File: config.mk
export PLATFORM = ihp-sg13g2
export DESIGN_NAME = vedic_mac_seq_flat
export DESIGN_NICKNAME = d
export VERILOG_FILES = /design/src/rtl/vedic_mac_seq_pkg.sv /design/src/rtl/vedic_mac_seq_if.sv /design/src/rtl/vedic_mac_seq_vedic8x8.sv /design/src/rtl/vedic_mac_seq.sv /design/src/flat_wrapper.sv
export SDC_FILE = /design/constraint.sdc
export NUM_CORES = 1
export LEC_CHECK = 0
export ABC_AREA = 1
export BUFFER_PORTS_ARGS = -buffer_cell sg13g2_buf_2
export CAP_MARGIN = 25
export CORE_ASPECT_RATIO = 0.7
export CORE_UTILIZATION = 61
export DETAILED_ROUTE_END_ITERATION = 16
export HOLD_SLACK_MARGIN = 0.03
export PLACE_DENSITY = 0.94
export SLEW_MARGIN = 30
export SYNTH_ARGS = -nofsm -noshare
export SYNTH_HDL_FRONTEND = slang
export SYNTH_HIERARCHICAL = 1
export SYNTH_SLANG_ARGS = --single-unit
File: constraint.sdc
create_clock -name clk -period 2.3 [get_ports clk]
set_input_delay 0.345 -clock clk [delete_from_list [all_inputs] [get_ports clk]]
set_output_delay 0.345 -clock clk [all_outputs]
set_load 0.03 [all_outputs]
File: src/rtl/vedic_mac_seq_pkg.sv
// Shared definitions for the Vedic multiply-accumulate front end:
// operand/product widths, default timing, FSM encoding and the
// Urdhva-Tiryakbhyam building blocks used by the multiplier.
package vedic_mac_seq_pkg;

   localparam int OP_W       = 8;
   localparam int PROD_W     = 16;
   localparam int SETTLE_DEF = 11;
   localparam int ACC_W_DEF  = 24;
   localparam int CNT_W_DEF  = 8;

   // Pipeline depth of vedic8x8; SETTLE must be at least MULT_LAT + 1.
   localparam int MULT_LAT   = 2;

   typedef enum logic [1:0] {
      IDLE = 2'd0,
      WAIT = 2'd1,
      OUT  = 2'd2
   } state_t;

   // 2x2 vertical-and-crosswise product built from two half adders.
   function automatic logic [3:0] vedic2x2(input logic [1:0] a, input logic [1:0] b);
      logic hi;
      logic cross_c;
      hi      = a[1] & b[1];
      cross_c = (a[1] & b[0]) & (a[0] & b[1]);
      return {hi & cross_c, hi ^ cross_c, (a[1] & b[0]) ^ (a[0] & b[1]), a[0] & b[0]};
   endfunction

   // 4x4 product from four 2x2 blocks; the two cross terms share one add.
   function automatic logic [7:0] vedic4x4(input logic [3:0] a, input logic [3:0] b);
      logic [3:0] ll;
      logic [3:0] hl;
      logic [3:0] lh;
      logic [3:0] hh;
      logic [4:0] mid;
      ll  = vedic2x2(a[1:0], b[1:0]);
      hl  = vedic2x2(a[3:2], b[1:0]);
      lh  = vedic2x2(a[1:0], b[3:2]);
      hh  = vedic2x2(a[3:2], b[3:2]);
      mid = {1'b0, hl} + {1'b0, lh};
      return {4'b0000, ll} + {1'b0, mid, 2'b00} + {hh, 4'b0000};
   endfunction

endpackage

File: src/rtl/vedic_mac_seq_if.sv
// Operand stream in, group result out. The block itself connects as the
// slave; the operand source / result consumer side uses master.
interface vedic_mac_seq_if
   import vedic_mac_seq_pkg::*;
#(
   parameter int ACC_W = ACC_W_DEF,
   parameter int CNT_W = CNT_W_DEF
);

   logic              in_valid;
   logic              in_ready;
   logic [OP_W-1:0]   in_a;
   logic [OP_W-1:0]   in_b;
   logic              in_last;

   logic              out_valid;
   logic              out_ready;
   logic [ACC_W-1:0]  out_acc;
   logic              out_ovf;
   logic [CNT_W-1:0]  out_count;

   modport master (
      output in_valid, in_a, in_b, in_last, out_ready,
      input  in_ready, out_valid, out_acc, out_ovf, out_count
   );

   modport slave (
      input  in_valid, in_a, in_b, in_last, out_ready,
      output in_ready, out_valid, out_acc, out_ovf, out_count
   );

endinterface

File: src/rtl/vedic_mac_seq_vedic8x8.sv
// 8x8 Vedic multiplier, two register stages. Stage one forms the four
// 4x4 partial products, stage two merges them. Operands must be held
// stable for MULT_LAT edges before the product is meaningful.
module vedic8x8
   import vedic_mac_seq_pkg::*;
(
   input  logic [OP_W-1:0]   op_a,
   input  logic [OP_W-1:0]   op_b,
   input  logic              clk,
   output logic [PROD_W-1:0] product
);

   logic [7:0] pp_ll;
   logic [7:0] pp_hl;
   logic [7:0] pp_lh;
   logic [7:0] pp_hh;
   logic [8:0] mid_sum;

   // Stage 1: vertical and crosswise 4x4 partial products.
   always_ff @(posedge clk) begin
      pp_ll <= vedic4x4(op_a[3:0], op_b[3:0]);
      pp_hl <= vedic4x4(op_a[7:4], op_b[3:0]);
      pp_lh <= vedic4x4(op_a[3:0], op_b[7:4]);
      pp_hh <= vedic4x4(op_a[7:4], op_b[7:4]);
   end

   assign mid_sum = {1'b0, pp_hl} + {1'b0, pp_lh};

   // Stage 2: shift-and-add the partial products into the full product.
   always_ff @(posedge clk) begin
      product <= {8'h00, pp_ll} + {3'b000, mid_sum, 4'h0} + {pp_hh, 8'h00};
   end

endmodule

File: src/rtl/vedic_mac_seq.sv
// Sequential MAC front end for vedic8x8. Takes one operand pair at a time,
// holds it on the multiplier for SETTLE edges, accumulates the product and
// presents the group sum when the pair tagged last has been added.
//
//   state | meaning
//   IDLE  | ready for the next operand pair (in_ready=1)
//   WAIT  | pair held on the multiplier, settle counter running
//   OUT   | group result presented, waiting for out_ready
module vedic_mac_seq
   import vedic_mac_seq_pkg::*;
#(
   parameter int SETTLE = SETTLE_DEF,
   parameter int ACC_W  = ACC_W_DEF,
   parameter int CNT_W  = CNT_W_DEF
)(
   input  logic          clk,
   input  logic          rst,
   vedic_mac_seq_if.slave bus
);

   localparam int              SC_W    = $clog2(SETTLE + 1);
   localparam logic [SC_W-1:0] SC_TC   = SC_W'(SETTLE - 1);
   localparam logic [CNT_W-1:0] CNT_MAX = '1;

   state_t            state;
   state_t            state_nx;

   logic [OP_W-1:0]   op_a;
   logic [OP_W-1:0]   op_b;
   logic              last_q;
   logic [SC_W-1:0]   cnt;

   logic [ACC_W-1:0]  acc;
   logic              ovf;
   logic [CNT_W-1:0]  count;

   logic [PROD_W-1:0] product;
   logic [ACC_W:0]    sum_w;
   logic              carry;
   logic [CNT_W-1:0]  count_inc;

   logic              take_in;
   logic              settle_done;
   logic              take_out;

   vedic8x8 u_mult (
      .op_a    (op_a),
      .op_b    (op_b),
      .clk     (clk),
      .product (product)
   );

   // in_ready depends on state only, so a source may wait on it freely.
   assign bus.in_ready = (state == IDLE);

   assign sum_w     = {1'b0, acc} + {{(ACC_W + 1 - PROD_W){1'b0}}, product};
   assign carry     = sum_w[ACC_W];
   assign count_inc = (count == CNT_MAX) ? count : count + 1'b1;

   // State register.
   always_ff @(posedge clk) begin
      if (rst) begin
         state <= IDLE;
      end else begin
         state <= state_nx;
      end
   end

   // Next state and the per-cycle strobes that steer the datapath.
   always_comb begin
      state_nx    = state;
      take_in     = 1'b0;
      settle_done = 1'b0;
      take_out    = 1'b0;
      unique case (state)
         IDLE: begin
            if (bus.in_valid) begin
               take_in  = 1'b1;
               state_nx = WAIT;
            end
         end
         WAIT: begin
            if (cnt == SC_TC) begin
               settle_done = 1'b1;
               state_nx    = last_q ? OUT : IDLE;
            end
         end
         OUT: begin
            if (bus.out_valid && bus.out_ready) begin
               take_out = 1'b1;
               state_nx = IDLE;
            end
         end
         default: state_nx = IDLE;
      endcase
   end

   // Operand capture and settle counter; op_a/op_b only move on a handshake.
   always_ff @(posedge clk) begin
      if (rst) begin
         op_a   <= '0;
         op_b   <= '0;
         last_q <= 1'b0;
         cnt    <= '0;
      end else if (take_in) begin
         op_a   <= bus.in_a;
         op_b   <= bus.in_b;
         last_q <= bus.in_last;
         cnt    <= '0;
      end else if (state == WAIT) begin
         cnt    <= cnt + 1'b1;
      end
   end

   // Group accumulator: running sum, sticky carry flag and product count.
   always_ff @(posedge clk) begin
      if (rst) begin
         acc   <= '0;
         ovf   <= 1'b0;
         count <= '0;
      end else if (settle_done) begin
         if (last_q) begin
            acc   <= '0;
            ovf   <= 1'b0;
            count <= '0;
         end else begin
            acc   <= sum_w[ACC_W-1:0];
            ovf   <= ovf | carry;
            count <= count_inc;
         end
      end
   end

   // Result registers; held after the handshake, qualified by out_valid.
   always_ff @(posedge clk) begin
      if (rst) begin
         bus.out_valid <= 1'b0;
         bus.out_acc   <= '0;
         bus.out_ovf   <= 1'b0;
         bus.out_count <= '0;
      end else if (settle_done && last_q) begin
         bus.out_valid <= 1'b1;
         bus.out_acc   <= sum_w[ACC_W-1:0];
         bus.out_ovf   <= ovf | carry;
         bus.out_count <= count_inc;
      end else if (take_out) begin
         bus.out_valid <= 1'b0;
      end
   end

endmodule

File: src/flat_wrapper.sv
// flat-port wrapper written by rule: the top's interface ports become plain ports
module vedic_mac_seq_flat import vedic_mac_seq_pkg::*;
#(
   parameter int SETTLE = SETTLE_DEF,
   parameter int ACC_W  = ACC_W_DEF,
   parameter int CNT_W  = CNT_W_DEF
)
  (clk, rst, bus_in_valid, bus_in_a, bus_in_b, bus_in_last, bus_out_ready, bus_in_ready, bus_out_valid, bus_out_acc, bus_out_ovf, bus_out_count);
  vedic_mac_seq_if #(.ACC_W(ACC_W), .CNT_W(CNT_W)) bus_i ();
  input  logic clk;
  input  logic rst;
  input wire logic [$bits(bus_i.in_valid)-1:0] bus_in_valid;
  input wire logic [$bits(bus_i.in_a)-1:0] bus_in_a;
  input wire logic [$bits(bus_i.in_b)-1:0] bus_in_b;
  input wire logic [$bits(bus_i.in_last)-1:0] bus_in_last;
  input wire logic [$bits(bus_i.out_ready)-1:0] bus_out_ready;
  output wire logic [$bits(bus_i.in_ready)-1:0] bus_in_ready;
  output wire logic [$bits(bus_i.out_valid)-1:0] bus_out_valid;
  output wire logic [$bits(bus_i.out_acc)-1:0] bus_out_acc;
  output wire logic [$bits(bus_i.out_ovf)-1:0] bus_out_ovf;
  output wire logic [$bits(bus_i.out_count)-1:0] bus_out_count;
  assign bus_i.in_valid = bus_in_valid;
  assign bus_i.in_a = bus_in_a;
  assign bus_i.in_b = bus_in_b;
  assign bus_i.in_last = bus_in_last;
  assign bus_i.out_ready = bus_out_ready;
  assign bus_in_ready = bus_i.in_ready;
  assign bus_out_valid = bus_i.out_valid;
  assign bus_out_acc = bus_i.out_acc;
  assign bus_out_ovf = bus_i.out_ovf;
  assign bus_out_count = bus_i.out_count;
  vedic_mac_seq #(.SETTLE(SETTLE), .ACC_W(ACC_W), .CNT_W(CNT_W)) u_core (.clk(clk), .rst(rst), .bus(bus_i));
endmodule
==> flow_summary.ini, run 1 <==
[worst_setup_path]
crit_chain = nand2_2 > o21ai_1 > nand2_2 > nand2_2 > nand2_2 > nand3_1 > nand3_1 > nand2_2 > nand3_1 > nand2_2 > nand2_2 > nand2_2 > nand2_2 > nand2_2 > nand3_1 > nand2_2 > buf_2 > nand3_1 > nand2_2 > nand3_1 > a21oi_1
cp_slowest_cell = dfrbpq_1
cp_max_fo = 6
cpMostUsedCell = nand2_2
critical_path_arrival_ps = 2400
cp-start-kind = flip-flop
slowest_delay_ps = 230
path_class = reg -> reg
r2r_setup_slack_ps = 140
r2r_end = u_core/acc[23]
required_ps = 2540
cp-end-kind = flip-flop
cp-startpoint = u_core/acc[0]
r2r_start = u_core/acc[0]
worstRegToRegCells = 21

[finish]
fin_nets = 1246
regArea_sq_um = 6760
fillCellCount = 874
multi_input_area_sq_um = 6440
final_util_pct = 76.3
synthToLayoutAreaGrowth_pct = 22.2
drive_gt1_share_pct = 11.7
fin_area_sq_um = 17200
n_antenna_cell = 0

[floorplan]
die_h_um = 162
die_x_um = 217
rows = 33
dieArea_sq_um = 35100
start_util_pct = 62.4
tapCellCount = 0
core_area_sq_um = 22600
ios = 56

[detailed_routing]
route.metal3.wl_um = 11300
route.antenna.remaining_nets = 0
drcViolationCount = 0
wl_metal4_um = 2960
via_per_inst = 5.80
first_pass_iters = 5
wl_metal2_um = 14700
top_layer_used = Metal5
vias = 7153
drt-total-wl_um = 28900
wire_per_inst_um = 23.5
drt_iter0_drc = 570

[placed_design]
dp_hpwl_um = 18200
portBuffers = 55
placed_area_sq_um = 15600
place.gp.congestion = 0.495

[cts]
cts_made_buffers = 49
cts_tree = built
clock_latency_ps = 370
cts.sinks = 138
cts.clk_slew.worst_paths_ps = 30
cts.htree.levels = 5
clock-root-buffer = buf_8
clk_path_buf_depth = 3

[global_routing]
grt_overflow = 0
grt_max_degree = 17
grt_pass1_vias = 7099
antenna_found_initial = 0
grt_usage_pct = 11.1
grt_pass1_wl_um = 45600

[synthesis]
synth_most_common_cell = nand2_1
synth-warning-count = 5
synth_seq_cells = 138
synth_cells = 969
synth_area_leader_cell = dfrbpq_1
syn_area_sq_um = 14100
synth_area_per_cell_sq_um = 14.5
synth_top_flop_cell = dfrbpq_1
synth.top_cell.area_share_pct = 48.0
synth.area.top_cells = dfrbpq_1 48%, nand2_1 11%, xor2_1 5.7%
synthTopCellsByCount = 221 x nand2_1, 138 x dfrbpq_1, 101 x inv_1
synthDistinctLibCells = 28
synth-seq-area-share_pct = 48.0

[timing]
min_period_ps = 2160
hold_viol = 0
fmax_ghz = 0.464
final_max_slew_viol_count = 0
skew_ps = 17.5
rsz0062_at_grt = false
finalSetupViolations = 0
drv_fanout = 1
hold_ws_ps = 183
tightest_slew_ps = 466
setup_tns_ps = 0
finalCritPeriodShare_pct = 93.8
slew_headroom_pct = 81.4

[pwr]
ir_drop_mv = 5.80
p_per_area_nw_per_um2 = 398
p_leak_nw = 464
p_total_mw = 6.85

[run_status]
violations = max-fanout violations
outcome = finished, violations left

[hold_path]
min_path_cells = 3
hp-start = bus_in_b[1]
hold_class = in -> reg
worstHoldEndpoint = u_core/op_b[1]

[run]
cap_violations = 0
## stage by stage
| step | setup WS, ps | cells |
|---|---|---|
| 3_5_place_dp | 281 | 1171 |
| 6_report | 143 | 1233 |
| 2_1_floorplan | 648 | 1105 |
| 3_3_place_gp | 389 | 1171 |
| 5_1_grt | 20.8 | 1233 |
| 4_1_cts | 103 | 1230 |
## flip-flops by register name, indices dropped and copies added (netlist names)
| register | flops |
|---|---|
| u_core/op_a | 8 |
| u_core/cnt | 4 |
| u_core/count | 8 |
| u_core/op_b | 8 |
| u_core/state | 2 |
| u_core/bus.out_count | 8 |
| u_core/u_mult/pp_ll | 8 |
| u_core/bus.out_valid | 1 |
| u_core/u_mult/pp_lh | 8 |
| u_core/acc | 24 |
| u_core/bus.out_ovf | 1 |
| u_core/ovf | 1 |
| u_core/bus.out_acc | 24 |
| u_core/u_mult/pp_hh | 8 |
| u_core/u_mult/pp_hl | 8 |
| u_core/u_mult/product | 16 |
| u_core/last_q | 1 |
## worst max-delay path: cells and delay by family (launching register included)
kind	cells	cell delay (ps)
and+or+nand+nor	18	1400
AOI/OAI and AO/OA	2	290
DFF	1	230
buffers and inverters	1	120
## repair_timing
action,CTS,global route
gates resized for setup,0,1
hold buffers,0,0
setup buffers,0,3
hold endpoints to repair,0,0
endpoints found under the setup margin,0,4
## worst max path at each step
stage | endpoint | slack [ps]
2_1_floorplan | u_core/acc[20] | 650
3_3_place_gp | u_core/acc[20] | 390
3_5_place_dp | u_core/ovf | 280
4_1_cts | u_core/ovf | 100
5_1_grt | u_core/acc[23] | 20
6_report | u_core/acc[23] | 140
## area by class of cell
type / count / area share, %
clock buffers: 49 / 8.73
clock inverters: 10 / 0.316
inverters: 101 / 3.19
multi-input cells: 691 / 37.4
flip-flops and latches: 138 / 39.3
tie cells: 138 / 5.82
repair buffers: 106 / 5.30
## placed cells by master (no fill, tap or decap), drive strengths merged
cell	count
nand2	252
buf	155
dfrbpq	138
tiehi	138
inv	111
a21oi	72
o21ai	70
nor2	68
xor2	55
xnor2	51
nand3	47
nor2b	31
or2	9
and2	8
nor3	8
a21o	5
nand2b	5
and3	4
a22oi	3
nand4	2
nand3b	1
## per-layer routing
layer	vias up	track usage [%]
Metal2	3156	29.6
Metal5	-	0
Metal4	4	1.22
Metal3	447	15.4
Metal1	3546	-
## kinds of logic after synthesis
logic type | after synthesis | share of synthesized area [%]
simple gates | 435 | 24.9
xor+xnor | 106 | 10.9
flops | 138 | 48.0
compound gates | 150 | 9.83
buf+inv | 138 | 6.21
other cells | 2 | 0.103
## where the power goes
group,switching [mW],internal [mW]
clock,0.897,2.07
sequential,0.0488,3.40
combinational,0.276,0.156
total,1.22,5.63
Note: power is estimated with default switching activity, not from simulation.
==> run 2: changes to the inputs <==
- CORE_UTILIZATION: 61 -> 30
- PLACE_DENSITY: 0.94 -> 0.57
- clock period: 2.3 -> 2 ns (I/O delays scaled with it)
==> run 2 against run 1 <==
Compared with the run above: the run still ends with max-fanout violations unresolved; largest power group unchanged; first-iteration DRC count fell by 71%; highest routed layer is now Metal4; count of clock-buffer cells in the layout did not move; global-route usage fell by 6.0 points; critical path depth fell by 1.
==> flow_summary.ini, run 2 (synthesis results as in run 1) <==
[finish]
synthToLayoutAreaGrowth_pct = 23.9
reg_top3 = u_core/acc: 24 flops, u_core/bus.out_acc: 24 flops, u_core/u_mult/product: 16 flops
final_cell_count_no_fill = 1258
layout_common_cells = 220 x nand2_1, 138 x tiehi, 130 x dfrbpq_1
final_util_pct = 38.0
regArea_sq_um = 6770
multi_input_area_sq_um = 6460
fillCellCount = 2959
fin_area_sq_um = 17500
fin_nets = 1271
drive_gt1_share_pct = 12.6
n_antenna_cell = 0
final_common_cell = nand2_1

[floorplan]
core_area_sq_um = 46000
die_h_um = 216
die_x_um = 294
tapCellCount = 0
dieArea_sq_um = 63600
rows = 47
ios = 56
start_util_pct = 30.6

[detailed_routing]
first_pass_iters = 4
vias = 6318
wire_per_inst_um = 19.3
route.metal3.wl_um = 12600
drt_iter0_drc = 168
drt-total-wl_um = 24300
via_per_inst = 5.02
drcViolationCount = 0
wl_metal4_um = 127
route.antenna.remaining_nets = 0
wl_metal2_um = 11600

[placed_design]
placed_cells = 1173
place.gp.congestion = 0.489
placed_area_sq_um = 15700
dp_hpwl_um = 18800
portBuffers = 55

[cts]
cts.htree.levels = 5
cts.sinks = 138
cts_made_buffers = 49
cts_tree = built
cts.clk_slew.worst_paths_ps = 30
clk_path_buf_depth = 3
clock-root-buffer = buf_8
clock_latency_ps = 370
cts-hold-fix-buffers = 0

[timing]
setup_tns_ps = 0
fmax_ghz = 0.531
hold_ws_ps = 138
slew_headroom_pct = 87.8
hold_viol = 0
rsz0062_at_grt = true
finalSetupViolations = 0
min_period_ps = 1880
finalCritPeriodShare_pct = 94.1
tightest_slew_ps = 306
skew_ps = 7.76
final_max_slew_viol_count = 0
drv_fanout = 1

[pwr]
ir_drop_mv = 11.4
p_leak_nw = 1860
p_per_area_nw_per_um2 = 451

[worst_setup_path]
cp_max_fo = 8
cp-start-kind = flip-flop
critical_path_arrival_ps = 2120
cp-end-kind = flip-flop
required_ps = 2230
path_class = reg -> reg

[global_routing]
grt_pass1_wl_um = 38800
grt_overflow = 0
grt_usage_pct = 5.06
grt_max_degree = 17
antenna_found_initial = 0
grt_pass1_vias = 6699

[run]
cap_violations = 0

[run_status]
violations = max-fanout violations
outcome = finished, violations left

[hold_path]
hold_class = in -> reg
run 2: cell count changes in the layout (fill, tap and decap cells not counted), sizes merged:
cell / delta
buf: +25
run 2: cell type report:
| cell class | count | area share, % |
|---|---|---|
| timing repair buffer | 131 | 6.37 |
| clock buffer | 49 | 8.62 |
| clock inverter | 10 | 0.312 |
| inverter | 101 | 3.15 |
| tie | 138 | 5.74 |
| sequential | 138 | 38.8 |
| multi-input combinational | 691 | 37.0 |
run 2: final timing paths:
path,startpoint,endpoint,slack [ps],cells after the start
min,bus_in_b[0],u_core/op_b[0],140,3
min reg2reg,u_core/u_mult/pp_ll[3],u_core/u_mult/product[3],190,0
max reg2reg,u_core/acc[0],u_core/acc[23],120,20
max,u_core/acc[0],u_core/acc[23],120,20
run 2: metrics by stage:
step / setup WS [ps] / power (mW)
global route: -67.8 / 8.15
floorplan: 348 / 4.35
global placement: 149 / 4.46
finish: 118 / 7.87
detailed placement: 108 / 4.47
CTS: 94.6 / 7.90
run 2: where the power goes:
group	switching, mW	internal, mW
clock network	1.01	2.38
registers	0.0610	3.92
logic	0.293	0.201
total	1.37	6.50
run 2: worst max-delay path, cell delays in order, from the launching register on:
cell and delay [ps]:
dfrbpq_2 190, nand2_2 50, o21ai_1 160, nand2_2 80
nand2_2 50, nand2_2 50, nand3_1 60, nand3_1 130
nand2_2 60, nand3_1 90, nand2_2 60, nand2_2 50
nand2_2 40, nand2_2 50, nand2_2 40, nand3_1 90
nand2_2 110, nand3_1 180, nand2_2 60, nand3_1 70
a21oi_1 80
run 2: layer usage:
layer   global-route usage (%)  part of all wire (%)
Metal5                       0                     0
Metal4                       0                  0.52
Metal3                    9.98                    52
Metal2                    10.2                    48
run 2: timing repair:
item / in CTS / in global routing
endpoints found under the hold margin: 0 / 0
setup endpoints to repair: 0 / 21
setup buffers: 0 / 26
resized for setup: 0 / 13
==> run 3: changes to the inputs <==
- GPL_TIMING_DRIVEN: not set -> 0
==> run 3 against run 2 <==
Compared with the run above: the run still ends with max-fanout violations unresolved; maximum frequency fell by 0.64%; flip-flop and latch count did not move; critical path type unchanged; largest power group unchanged; power fell by 0.11%.
==> flow_summary.ini, run 3 (synthesis results as in run 1) <==
[timing]
setup_tns_ps = 0
final_max_slew_viol_count = 0
finalCritPeriodShare_pct = 94.7
hold_ws_ps = 136
slew_headroom_pct = 87.2
fmax_ghz = 0.528
drv_fanout = 1
hold_viol = 0
skew_ps = 11.1
finalSetupViolations = 0
setup_slack_ps = 106
tightest_slew_ps = 322
min_period_ps = 1890
rsz0062_at_grt = true

[finish]
final_util_pct = 38.1
fin_area_sq_um = 17500
fillCellCount = 2964
synthToLayoutAreaGrowth_pct = 24.2
fin_nets = 1273
layout_common_cells = 218 x nand2_1, 138 x tiehi, 135 x dfrbpq_1
reg_top3 = u_core/acc: 24 flops, u_core/bus.out_acc: 24 flops, u_core/u_mult/product: 16 flops
n_antenna_cell = 0
final_cell_count_no_fill = 1260
final_common_cell = nand2_1
drive_gt1_share_pct = 12.5

[pwr]
power_frac_seq_pct = 50.3
ir_drop_mv = 6.54
p_leak_nw = 1860
switchingPower_mw = 1.38
p_total_mw = 7.86
combPwrFrac_pct = 6.2
switching_share_pct = 17.5
internal_power_mw = 6.48
p_clk_share_pct = 43.4
p_per_area_nw_per_um2 = 449

[floorplan]
core_area_sq_um = 46000
rows = 47
die_x_um = 294
dieArea_sq_um = 63600
tapCellCount = 0
ios = 56
die_h_um = 216
start_util_pct = 30.6

[global_routing]
antenna_found_initial = 0
grt_usage_pct = 5.27
grt_pass1_wl_um = 40000
grt_overflow = 0
grt_max_degree = 17
grt_pass1_vias = 6624

[cts]
cts.clk_slew.worst_paths_ps = 30
cts.sinks = 138
clock-root-buffer = buf_8
cts.htree.levels = 5
clock_latency_ps = 370
clk_path_buf_depth = 3
cts_tree = built
cts_made_buffers = 49

[detailed_routing]
first_pass_iters = 4
wire_per_inst_um = 20.0
route.antenna.remaining_nets = 0
drcViolationCount = 0
vias = 6365
via_per_inst = 5.05
drt-total-wl_um = 25200
drt_iter0_drc = 143

[placed_design]
placed_cells = 1182
placed_area_sq_um = 15700
preCtsSetupSlack_ps = -169
dp_hpwl_um = 19800
place.gp.congestion = 0.493
portBuffers = 54

[worst_setup_path]
r2r_setup_slack_ps = 110
critical_path_arrival_ps = 2120
cp-end-kind = flip-flop
path_class = reg -> reg
cp-start-kind = flip-flop
critPathTopFamily = simple AND/OR/NAND/NOR gates
slowest_delay_ps = 190
worstRegToRegCells = 22
required_ps = 2230
crit_chain = nand2_2 > o21ai_1 > nand2_2 > nand2_2 > nand2_2 > nand3_1 > nand3_1 > nand2_2 > nand3_1 > nand2_2 > nand2_2 > nand2_2 > nand2_2 > nand2_2 > nand3_1 > nand2_2 > buf_8 > nand3_1 > buf_4 > nand2b_1 > nand2_1 > o21ai_1
cp_slowest_cell = dfrbpq_2
r2r_start = u_core/acc[0]
critical_path_buf_inv_count = 2
r2r_end = u_core/bus.out_ovf
cp_max_fo = 8
cpMostUsedCell = nand2_2

[hold_path]
worstHoldEndpoint = u_core/op_a[6]
hp-start = bus_in_a[6]
min_path_cells = 3
hold_class = in -> reg

[run_status]
violations = max-fanout violations
outcome = finished, violations left

[run]
cap_violations = 0
run 3: cell count changes in the layout (fill, tap and decap cells not counted), moves of 2 or more:
cell / previous run / this run
dfrbpq_1: 130 / 135
nand2_2: 32 / 34
dfrbpq_2: 8 / 3
buf_1: 69 / 67
nand2_1: 220 / 218
run 3: tightest hold or removal path, delay by kind of cell:
family / cells / cell delay, ps
buf+inv: 1 / 60
compound gates: 2 / 110
run 3: metal layers:
layer   up-vias  wire [um]  track usage, %
Metal2     2710      11300            10.4
Metal1     3587          -               -
Metal5        -          0               0
Metal4        0        400               0
Metal3       68      13500            10.6
run 3: worst max path at each step:
stage / from / endpoint / slack (ps) / cells after the start
floorplan: u_core/acc[0] / u_core/acc[20] / 350 / 20
detailed placement: u_core/state[0] / u_core/bus.out_acc[1] / -170 / 12
global placement: u_core/state[0] / u_core/bus.out_acc[0] / 10 / 11
global route: u_core/acc[0] / u_core/bus.out_ovf / -60 / 22
finish: u_core/acc[0] / u_core/bus.out_ovf / 110 / 22
CTS: u_core/state[0] / u_core/bus.out_acc[22] / 9 / 12
run 3: area by class of cell:
| class | count | area [sq um] | share of cell area (%) |
|---|---|---|---|
| plain buffers | 37 | 325 | 1.86 |
| clock inverters | 10 | 54.4 | 0.311 |
| repair buffers | 96 | 836 | 4.78 |
| clock buffers | 49 | 1500 | 8.60 |
| tie cells | 138 | 1000 | 5.72 |
| multi-input cells | 691 | 6460 | 36.9 |
| flip-flops and latches | 138 | 6770 | 38.7 |
| inverters | 101 | 552 | 3.15 |
run 3: what timing repair did:
item                                    CTS  global route
hold endpoints to repair                  2             0
pin swaps                                 2            14
resized for setup                         3            13
hold buffers                              1             0
endpoints found under the setup margin   32            41
setup buffers                             2            16
run 3: power groups by stage:
stage / sequential (mW) / clock [mW] / combinational (mW)
floorplan: 3.97 / 0 / 0.373
global placement: 3.99 / 0 / 0.470
detailed placement: 3.99 / 0 / 0.482
CTS: 3.96 / 3.47 / 0.485
global route: 3.97 / 3.63 / 0.556
finish: 3.96 / 3.41 / 0.490
